<file path="config.mk">
export PLATFORM = asap7
export DESIGN_NAME = instr_fetch_unit
export DESIGN_NICKNAME = d
export VERILOG_FILES = /design/src/rtl/instr_fetch_unit.sv
export SDC_FILE = /design/constraint.sdc
export NUM_CORES = 1
export LEC_CHECK = 0
export BUFFER_PORTS_ARGS = -buffer_cell BUFx2_ASAP7_75t_R
export CORE_ASPECT_RATIO = 0.9
export CORE_UTILIZATION = 54
export CORNER = WC
export DETAILED_ROUTE_END_ITERATION = 16
export GPL_ROUTABILITY_DRIVEN = 0
export PLACE_DENSITY = 0.83
export SYNTH_ARGS = -nofsm -noshare
export SYNTH_HDL_FRONTEND = slang
export SYNTH_SLANG_ARGS = --single-unit
</file>
<file path="constraint.sdc">
# times in ps, capacitances in fF
create_clock -name clk -period 760 [get_ports clk]
set_clock_uncertainty 20 [all_clocks]
set_input_delay 0 -clock clk [delete_from_list [all_inputs] [get_ports clk]]
set_output_delay 0 -clock clk [all_outputs]
set_load 5 [all_outputs]
</file>
<file path="src/rtl/instr_fetch_unit.sv">
// Instruction fetch unit.
//
// Fetches one 32-bit instruction at a time from instruction memory, holds it in
// the instruction register (IR) until the consumer accepts it, then advances the
// PC (sequentially or to a branch target) and fetches again. A memory that fails
// to acknowledge within TIMEOUT request cycles drives the unit into a sticky
// fault state that only reset clears.
//
// Ports:
//   clk, rst         - clock, asynchronous active-high reset
//   imem_req         - read request (high in FETCH/WAIT)
//   imem_addr        - read address (current PC)
//   imem_ack         - read data valid this cycle
//   imem_rdata       - instruction word from memory
//   Instr            - held instruction register
//   Cond/Op/Funct/Rd - IR fields [31:28], [27:26], [25:20], [15:12]
//   instr_valid      - IR holds an instruction not yet consumed
//   instr_ack        - consumer accept (transfer when instr_valid & instr_ack)
//   PCSrc            - branch taken, sampled on transfer
//   BranchTarget     - next PC when PCSrc=1, sampled on transfer
//   PCPlus4/PCPlus8  - PC of the instruction in IR plus 4 / plus 8
//   fetch_err        - sticky memory-timeout fault
module instr_fetch_unit #(
    parameter logic [31:0] RESET_PC = 32'h0000_0000,
    parameter int unsigned TIMEOUT  = 15
) (
    input  logic        clk,
    input  logic        rst,
    output logic        imem_req,
    output logic [31:0] imem_addr,
    input  logic        imem_ack,
    input  logic [31:0] imem_rdata,
    output logic [31:0] Instr,
    output logic [3:0]  Cond,
    output logic [1:0]  Op,
    output logic [5:0]  Funct,
    output logic [3:0]  Rd,
    output logic        instr_valid,
    input  logic        instr_ack,
    input  logic        PCSrc,
    input  logic [31:0] BranchTarget,
    output logic [31:0] PCPlus4,
    output logic [31:0] PCPlus8,
    output logic        fetch_err
);

    localparam int unsigned CNT_W = (TIMEOUT < 1) ? 1 : $clog2(TIMEOUT + 1);
    localparam logic [CNT_W-1:0] TIMEOUT_CNT = CNT_W'(TIMEOUT);

    typedef enum logic [1:0] {FETCH, WAIT, ISSUE, FAULT} state_t;

    state_t           state;
    logic [31:0]      pc;
    logic [31:0]      ir;
    logic [31:0]      ir_pc;
    logic [CNT_W-1:0] wait_cnt;
    logic [CNT_W-1:0] wait_inc;
    logic             req_r;
    logic             valid_r;
    logic             err_r;

    assign wait_inc = wait_cnt + CNT_W'(1);

    // Outputs are registered alongside the state so they change only on clock edges.
    always_ff @(posedge clk or posedge rst) begin
        if (rst) begin
            state    <= FETCH;
            pc       <= RESET_PC;
            ir       <= '0;
            ir_pc    <= RESET_PC;
            wait_cnt <= '0;
            req_r    <= 1'b1;
            valid_r  <= 1'b0;
            err_r    <= 1'b0;
        end else begin
            unique case (state)
                FETCH, WAIT: begin
                    if (imem_ack) begin
                        ir      <= imem_rdata;
                        ir_pc   <= pc;
                        state   <= ISSUE;
                        req_r   <= 1'b0;
                        valid_r <= 1'b1;
                    end else if (wait_inc == TIMEOUT_CNT) begin
                        // Fault on the cycle the count reaches the limit; no extra request.
                        wait_cnt <= wait_inc;
                        state    <= FAULT;
                        req_r    <= 1'b0;
                        err_r    <= 1'b1;
                    end else begin
                        wait_cnt <= wait_inc;
                        state    <= WAIT;
                    end
                end
                ISSUE: begin
                    // Memory acks are ignored here; only the consumer moves us on.
                    if (instr_ack) begin
                        pc       <= PCSrc ? {BranchTarget[31:2], 2'b00} : pc + 32'd4;
                        wait_cnt <= '0;
                        state    <= FETCH;
                        req_r    <= 1'b1;
                        valid_r  <= 1'b0;
                    end
                end
                FAULT: begin
                    // Terminal until reset.
                end
                default: begin
                    state <= FAULT;
                end
            endcase
        end
    end

    assign imem_req    = req_r;
    assign imem_addr   = pc;
    assign instr_valid = valid_r;
    assign fetch_err   = err_r;

    assign Instr = ir;
    assign Cond  = ir[31:28];
    assign Op    = ir[27:26];
    assign Funct = ir[25:20];
    assign Rd    = ir[15:12];

    assign PCPlus4 = ir_pc + 32'd4;
    assign PCPlus8 = ir_pc + 32'd8;

endmodule

</file>
==> results.ini, run 1 <==
[cells_and_area]
final_cell_mix=444 x BUFx2, 101 x DFFASRHQNx1, 101 x TIEHIx1
antenna_cells=0
layout_commonest_cell=BUFx2
register_area_sq_um=38.3
drive_gt1_share_pct=52.8
fillers=841
area_growth_pct=39.3
final_nets=1248
utilization_pct=77.2
multi_input_area_sq_um=44.9

[sta]
grt_setup_unrepaired=false
finalSetupViolations=0
maxSlewViolCount=0
hold_violations=0
period_share_pct=96.6
max_freq_ghz=1.36
worst_slew_pin_slew_ps=230
holdWs_ps=8.39
setup_tns_ps=0
max_slew_margin_pct=28.1
fin_crit_ps=734

[route]
wl_per_cell_um=1.94
via_count=8481
post-route-drc-count=0
drt-pass1-iter-count=4
vias_per_cell=6.66
drtIter0Drc=208
ant_nets=0
totalWireLength_um=2470

[yosys]
ys_seq_elements=101
ys_seq_area_share_pct=41.3
yosys_warnings=1
syn_area_sq_um=92.7
syn_area_per_cell_sq_um=0.134
synth.distinct_cells=31
syn_inst=690

[placement]
dp_hpwl_um=1580
portBuffers=207

[grt]
grt_max_degree=61
grt_usage_pct=12.8
grt_pass1_wl_um=3780
gr-total-overflow=0
grt_pass1_vias=7664

[setup_path]
crit_path_max_fanout=11
critPathArrivalTime_ps=714
critPathKind=reg2out
cp-start-kind=register
critPathCaptureType=primary output
worstPathRequired_ps=740

[cts]
root_buffer=BUFx4
clock_latency_ps=98
cts.sinks=101
numCtsBuffers=9
clkSlewWorstSetupHoldPaths_ps=46
htree_num_levels=3
cts_buffer_depth=2
cts_tree=done

[worst_hold_path]
hold_class=in2async

[die]
die_area_sq_um=228
std_cell_rows=45
die_height_um=14.4
start_util_pct=55.4
die_x_um=15.8
pin_count=216
coreArea_sq_um=167

[flow_run]
max-cap-violations=0

[pwr]
p_total_mw=0.952
p_leak_nw=1240
p_per_area_nw_per_um2=7370
ir_drop_mv=2.67

[outcome]
status=completed

-- worst max-delay path, stage by stage (launching register included) --
cell and delay, ps:
DFFASRHQNx1 126, OR5x1 121, OR4x1 77, OR4x1 109, OR5x1 88, XOR2x2 53, BUFx2 41
-- timing repair --
action	in CTS	in global routing
setup buffers	0	2
endpoints found under the hold margin	125	19
endpoints found under the setup margin	0	1
hold buffers	209	19
-- cells by family (layout without fill, tap and decap cells) --
| logic type | after synthesis | after routing | synth area share (%) |
|---|---|---|---|
| AO/OA/AOI/OAI | 185 | 185 | 21.7 |
| flip-flops | 101 | 101 | 41.3 |
| XOR/XNOR | 37 | 37 | 6.40 |
| other | 2 | 107 | 0.0944 |
| AND/OR/NAND/NOR | 205 | 205 | 20.3 |
| buffers and inverters | 160 | 548 | 10.2 |
-- synthesized netlist by cell type --
| cell | number | share of area (%) |
|---|---|---|
| NAND2x1 | 65 | 6.1 |
| OR5x1 | 10 | 1.3 |
| XOR2x2 | 29 | 5.0 |
| OA211x2 | 4 | 0.50 |
| TIEHIx1 | 1 | 0.047 |
| BUFx6f | 3 | 0.47 |
| INVx1 | 85 | 4.0 |
| OR4x1 | 26 | 2.9 |
| BUFx2 | 70 | 5.5 |
| OAI21x1 | 21 | 2.6 |
| AOI22x1 | 1 | 0.16 |
| AND2x2 | 19 | 1.8 |
| AOI211x1 | 4 | 0.75 |
| OR2x2 | 17 | 1.6 |
| AOI21x1 | 9 | 1.1 |
| NOR3x1 | 3 | 0.52 |
| TIELOx1 | 1 | 0.047 |
| OA21x2 | 83 | 9.1 |
| OR3x1 | 34 | 3.2 |
| BUFx3 | 1 | 0.094 |
| AO32x1 | 8 | 1.0 |
| AND3x1 | 11 | 1.0 |
| DFFASRHQNx1 | 101 | 41 |
| AND4x1 | 2 | 0.22 |
| AO21x1 | 32 | 3.0 |
| XNOR2x2 | 8 | 1.4 |
| BUFx4f | 1 | 0.13 |
| OAI22x1 | 3 | 0.47 |
| NOR2x1 | 18 | 1.7 |
| AO22x1 | 19 | 2.7 |
| AO221x1 | 1 | 0.16 |
-- flip-flops by register name (all words and copies together), names as in the netlist --
signal,count
ir_pc,30
wait_cnt,4
imem_req,1
Instr,32
state,2
instr_valid,1
imem_addr,30
fetch_err,1
-- layer usage --
layer	up-vias	routed length, um	track usage, %
M3	711	1230	25.8
M6	0	0	0
M1	3149	-	-
M4	169	317	3.96
M7	-	0	0
M2	4452	787	28.6
M5	0	136	4.25
-- stage by stage --
stage                     setup WS, ps  area [sq um]  instances
after floorplan                    125          97.3        795
after global placement             132           110       1028
after detailed placement           129           110       1028
after CTS                         15.7           128       1252
after global routing              5.65           129       1273
final                             25.6           129       1273
-- final timing paths --
check,start,to,slack [ps],cells past startpoint
min in group clk,BranchTarget[23],imem_addr[23],9,7
max in group asynchronous,rst,ir_pc[29],565,8
worst max-delay path,ir_pc[6],PCPlus4[31],26,6
worst min register to register,imem_addr[12],imem_addr[12],67,1
worst min-delay path,rst,imem_req,8,7
worst max register to register,imem_addr[2],imem_addr[24],107,7
-- power breakdown --
group	switching (mW)	internal, mW
Sequential	0.0751	0.211
Combinational	0.332	0.256
Clock	0.0400	0.0373
-- layout make-up --
| cell class | count | share of cell area, % |
|---|---|---|
| Timing Repair Buffer | 448 | 25.5 |
| Multi-Input combinational cell | 427 | 34.8 |
| Sequential cell | 101 | 29.7 |
| Inverter | 85 | 2.92 |
| Clock inverter | 1 | 0.0790 |
| Tap cell | 90 | 2.03 |
| Tie cell | 107 | 3.62 |
| Clock buffer | 14 | 1.46 |
(Power assumes the default switching activity.)
==> inputs of run 2 (changes only) <==
--- a/config.mk
+++ b/config.mk
@@ -11,6 +11,8 @@
 export CORNER = WC
 export DETAILED_ROUTE_END_ITERATION = 16
 export GPL_ROUTABILITY_DRIVEN = 0
+export HOLD_SLACK_MARGIN = 6.0
+export MAX_ROUTING_LAYER = M5
 export PLACE_DENSITY = 0.83
 export SYNTH_ARGS = -nofsm -noshare
 export SYNTH_HDL_FRONTEND = slang
==> constraint.sdc (replaced) <==
# times in ps, capacitances in fF
create_clock -name clk -period 800 [get_ports clk]
set_clock_uncertainty 20 [all_clocks]
set_input_delay 0 -clock clk [delete_from_list [all_inputs] [get_ports clk]]
set_output_delay 0 -clock clk [all_outputs]
set_load 5 [all_outputs]
==> results.ini, run 2 (synthesized netlist as in run 1, its figures left out) <==
[sta]
setup_tns_ps=0  ; unchanged
max_slew_margin_pct=-2.21  ; -30 points
maxSlewViolCount=28  ; +28
finalSetupViolations=0  ; unchanged
max_freq_ghz=1.29
worst_slew_pin_slew_ps=327  ; +97.1 ps
hold_violations=0  ; unchanged
timing.final.ws_setup_ps=24.1  ; -1.43 ps
grt_setup_unrepaired=false
period_share_pct=97.0
fin_crit_ps=776

[pwr]
ir_drop_mv=2.35  ; -12%
p_per_area_nw_per_um2=6950  ; -5.7%
p_total_mw=0.906  ; -4.9%
p_leak_nw=1260  ; +1.4%

[setup_path]
cp-start-kind=register
startpoint=ir_pc[4]
critPathKind=reg2out
critPathBufInv=1  ; unchanged
crit_top_cell=OR5x1
worstPathRequired_ps=780  ; +40 ps
cpMaxStageDelayCell=DFFASRHQNx1
path_cells=OR5x1 -> OR4x1 -> OR4x2 -> OR5x1 -> XOR2x2 -> BUFx2
crit_path_max_fanout=11  ; unchanged
critPathArrivalTime_ps=756  ; +41 ps
worstRegToRegCells=7  ; unchanged
critical_path_depth=6  ; unchanged
critPathCaptureType=primary output
cpPeakStageDelay_ps=140  ; +13 ps
critPathTopFamily=simple AND/OR/NAND/NOR gates
regToRegStartpoint=imem_addr[2]

[route]
wl_per_cell_um=1.95  ; +0.41%
ant_nets=0  ; unchanged
wl_m2_um=790  ; +0.38%
drt-pass1-iter-count=4  ; unchanged
wl_m3_um=1260  ; +2.0%
totalWireLength_um=2520  ; +2.1%
drtIter0Drc=221  ; +6.3%
post-route-drc-count=0  ; unchanged
wl_m4_um=309  ; -2.5%
vias_per_cell=6.59  ; -1.1%
via_count=8530  ; +0.58%

[cells_and_area]
drive_gt1_share_pct=53.7  ; +0.91 points
final_cell_mix=464 x BUFx2, 101 x DFFASRHQNx1, 101 x TIEHIx1
final_nets=1268  ; +1.6%
fin_cells=1294  ; +1.6%
layout_commonest_cell=BUFx2
largest_register_ffs=32  ; unchanged
antenna_cells=0  ; unchanged
area_growth_pct=40.6

[cts]
cts_setup_buffers=0  ; unchanged
htree_num_levels=3  ; unchanged
numCtsBuffers=9  ; unchanged
cts_buffer_depth=2  ; unchanged
cts.sinks=101  ; unchanged
clkSlewWorstSetupHoldPaths_ps=45  ; about the same
clock_latency_ps=101  ; +3 ps
root_buffer=BUFx4
cts_tree=done

[grt]
grt_pass1_wl_um=3730  ; -1.4%
grt_usage_pct=16.4  ; +3.6 points
grt_pass1_vias=7769  ; +1.4%
gr-total-overflow=0  ; unchanged
grt_max_degree=103  ; +69%

[outcome]
failed_checks=max-slew violations
status=finished with violations

[die]
start_util_pct=55.4  ; unchanged
die_x_um=15.8  ; unchanged
pin_count=216  ; unchanged
std_cell_rows=45  ; unchanged
die_area_sq_um=228  ; unchanged
coreArea_sq_um=167  ; unchanged
die_height_um=14.4  ; unchanged

[worst_hold_path]
hp-start=BranchTarget[4]
whs_path_depth=6
hold_class=in2reg

[flow_run]
max-cap-violations=0  ; unchanged

[placement]
dpl.cell_count=1026  ; -0.19%
portBuffers=207  ; unchanged
dp_hpwl_um=1570  ; -0.71%
post-place-ws_ps=131  ; +1.74 ps

## run 2: path summary, 6_finish.rpt
path / endpoint / slack [ps]
max reg2reg: imem_addr[24] / 133
min reg2reg: instr_valid / 63
min in group asynchronous: imem_req / 40
min: imem_addr[4] / 11
max: PCPlus4[31] / 24
max in group asynchronous: imem_addr[14] / 569
## run 2: routing by layer
layer	track usage, %	part of all wire, %
M2	27.7	31
M3	25.5	50
M4	3.67	12
M5	4.74	6.6
M6	-	0
M7	-	0
## run 2: final cells by class
type | instances | area [sq um]
fillers | 803 | 37.0
well taps | 90 | 2.62
repair buffers | 468 | 34.4
flip-flops and latches | 101 | 38.3
clock inverters | 6 | 0.554
inverters | 85 | 3.78
tie cells | 107 | 4.68
multi-input cells | 427 | 44.9
clock buffers | 10 | 1.12
## run 2: timing repair
item,in CTS,in global routing
endpoints found under the setup margin,0,1
endpoints found under the hold margin,125,37
hold buffers,211,41
## run 2: worst register-to-register path, stage delays in order (launching register included)
cell and delay, ps:
DFFASRHQNx1 129, OR5x1 117, OR5x1 150, BUFx2 73
OR4x1 58, AO21x1 37, AOI22x1 22, BUFx2 35
## run 2: metrics by stage
step                      cell area [sq um]  hold WS, ps  util [%]
after floorplan                        97.3        -7.95         -
after global placement                  110         20.4      65.8
after detailed placement                110         20.6      65.8
after CTS                               127        -46.8      76.1
after global routing                    130         5.31      77.9
final                                   130         10.6      77.9
## run 2: where the power goes
part	leakage (nW)	total, mW	switching, mW	internal, mW
sequential	255	0.273	0.0719	0.200
combinational	977	0.568	0.318	0.249
clock	28.3	0.0651	0.0416	0.0234
==> inputs of run 3 (changes only) <==
--- a/config.mk
+++ b/config.mk
@@ -9,10 +9,10 @@
 export CORE_ASPECT_RATIO = 0.9
 export CORE_UTILIZATION = 54
 export CORNER = WC
+export CTS_BUF_LIST = BUFx8_ASAP7_75t_R BUFx16f_ASAP7_75t_R
 export DETAILED_ROUTE_END_ITERATION = 16
 export GPL_ROUTABILITY_DRIVEN = 0
 export HOLD_SLACK_MARGIN = 6.0
-export MAX_ROUTING_LAYER = M5
 export PLACE_DENSITY = 0.83
 export SYNTH_ARGS = -nofsm -noshare
 export SYNTH_HDL_FRONTEND = slang
==> results.ini, run 3 (synthesized netlist as in run 1, its figures left out) <==
[route]
ant_nets=0  ; unchanged
vias_per_cell=6.63  ; +0.62%
wl_m3_um=1110  ; -12%
totalWireLength_um=2280  ; -9.8%
wl_m2_um=758  ; -4.1%
wl_per_cell_um=1.88  ; -3.7%
drt-pass1-iter-count=3  ; -1
wl_m4_um=283  ; -8.4%
post-route-drc-count=0  ; unchanged
drtIter0Drc=177  ; -20%
via_count=8039  ; -5.8%

[cts]
cts_tree=done
clkSlewWorstSetupHoldPaths_ps=29  ; -16 ps
clock_latency_ps=80  ; -21 ps
cts.sinks=101  ; unchanged
htree_num_levels=3  ; unchanged
cts_buffer_depth=2  ; unchanged
numCtsBuffers=9  ; unchanged
cts_setup_buffers=0  ; unchanged
root_buffer=BUFx8

[cells_and_area]
antenna_cells=0  ; unchanged
largest_register_ffs=32  ; unchanged
fillers=836  ; +4.1%
final_nets=1186  ; -6.5%
layout_commonest_cell=BUFx2
final_cell_mix=383 x BUFx2, 101 x DFFASRHQNx1, 101 x TIEHIx1
drive_gt1_share_pct=50.2  ; -3.6 points
area_growth_pct=34.5
fin_cells=1212  ; -6.3%

[worst_hold_path]
hp-start=BranchTarget[19]
min_to=imem_addr[19]
whs_path_depth=6  ; unchanged
hold_class=in2reg

[placement]
post-place-ws_ps=133  ; +2.24 ps
dpl.cell_count=1026  ; unchanged
dp_hpwl_um=1570  ; +0.27%
portBuffers=207  ; unchanged

[outcome]
status=completed

[sta]
worst_slew_pin_slew_ps=304  ; -23.0 ps
timing.final.ws_setup_ps=39.7  ; +15.6 ps
setup_tns_ps=0  ; unchanged
hold_violations=0  ; unchanged
maxSlewViolCount=0  ; -100%
holdWs_ps=7.97  ; -2.65 ps
finalSetupViolations=0  ; unchanged
max_slew_margin_pct=4.96  ; +7.2 points
grt_setup_unrepaired=false
period_share_pct=95.0  ; -1.9 points
max_freq_ghz=1.32  ; +2.0%
fin_crit_ps=760  ; -15.6 ps

[pwr]
p_comb_share_pct=61.4  ; -1.3 points
p_leak_nw=1170  ; -6.8%
p_per_area_nw_per_um2=7190  ; +3.4%
ir_drop_mv=2.16  ; -8.1%
power.switching_mw=0.422  ; -2.2%
p_sw_share_pct=47.1  ; -0.55 points
p_int_mw=0.473  ; about the same
p_clk_share_pct=8.2  ; +1.0 points
seqPwrFrac_pct=30.4  ; +0.3 points

[grt]
grt_usage_pct=12.0  ; -4.4 points
grt_pass1_vias=7397  ; -4.8%
grt_pass1_wl_um=3560  ; -4.6%
grt_max_degree=103  ; unchanged
gr-total-overflow=0  ; unchanged

[setup_path]
crit_path_max_fanout=11  ; unchanged
startpoint=ir_pc[4]
regToRegStartpoint=imem_addr[2]
critPathBufInv=1  ; unchanged
worstPathRequired_ps=780  ; about the same
cp-start-kind=register
cpMaxStageDelayCell=DFFASRHQNx1
r2r_setup_slack_ps=165  ; +32 ps
critPathArrivalTime_ps=740  ; -16 ps
cpPeakStageDelay_ps=134  ; -6 ps
worstRegToRegCells=6  ; -1
critPathKind=reg2out
critPathCaptureType=primary output
regToRegEndpoint=imem_addr[23]
path_cells=OR5x1 -> OR4x1 -> OR4x1 -> OR5x1 -> XOR2x2 -> BUFx2
critPathTopFamily=simple AND/OR/NAND/NOR gates

[die]
coreArea_sq_um=167  ; unchanged
die_x_um=15.8  ; unchanged
die_height_um=14.4  ; unchanged
start_util_pct=55.4  ; unchanged
pin_count=216  ; unchanged
die_area_sq_um=228  ; unchanged
std_cell_rows=45  ; unchanged

[flow_run]
max-cap-violations=0  ; unchanged

run 3: changes by cell type in the layout (fill, tap and decap cells not counted):
cell,previous run,this run
INVx4,5,2
BUFx4,9,0
INVx5,2,1
BUFx6f,2,1
OR4x2,1,0
BUFx10,1,0
BUFx2,464,383
BUFx8,1,10
OR4x1,25,26
INVx3,0,3
INVx2,1,2
INVx1,83,84
run 3: how the worst max path moves through the flow:
stage               cells after the start  slack [ps]           to
floorplan                               1         165     imem_req
global placement                        6         137  PCPlus4[31]
detailed placement                      6         133  PCPlus4[31]
CTS                                     6          43  PCPlus4[31]
global route                            6          20  PCPlus4[31]
finish                                  6          40  PCPlus4[31]
run 3: cell type report:
class,count,area (sq um),area share (%)
clock buffer,9,1.57,1.26
clock inverter,7,0.510,0.409
inverter,85,3.78,3.03
multi-input combinational,427,44.9,36.0
sequential,101,38.3,30.7
tap,90,2.62,2.11
tie,107,4.68,3.75
timing repair buffer,386,28.3,22.7
run 3: through the flow:
step	total power, mW	instance area (sq um)	util (%)
final	0.896	125	74.5
after global routing	0.924	125	74.5
after CTS	0.893	125	74.5
after detailed placement	0.791	110	65.8
after global placement	0.788	110	65.8
after floorplan	0.679	97.3	-
run 3: repair_timing:
| action | in CTS | in global routing |
|---|---|---|
| endpoints found under the hold margin | 119 | 1 |
| endpoints found under the setup margin | 0 | 0 |
| hold buffers | 169 | 1 |
run 3: worst register-to-register path, stage by stage, from the launching register on:
cell         delay [ps]
DFFASRHQNx1         122
OR5x1               115
OR5x1               151
BUFx2                71
OR5x1                77
AOI21x1              21
AO21x1               30
run 3: power groups by stage:
stage	Clock (mW)	Sequential, mW	Combinational (mW)
floorplan	0	0.253	0.426
global placement	0	0.272	0.515
detailed placement	0	0.273	0.518
CTS	0.0740	0.271	0.548
global route	0.0776	0.277	0.570
finish	0.0737	0.272	0.550
run 3: layer usage:
metal / GRT usage [%] / part of all wire (%) / up-vias
M5: 4.34 / 5.6 / 0
M2: 26.8 / 33 / 4233
M1: - / - / 3026
M7: 0 / 0 / -
M3: 23.8 / 49 / 628
M4: 4.03 / 12 / 152
M6: 0 / 0 / 0
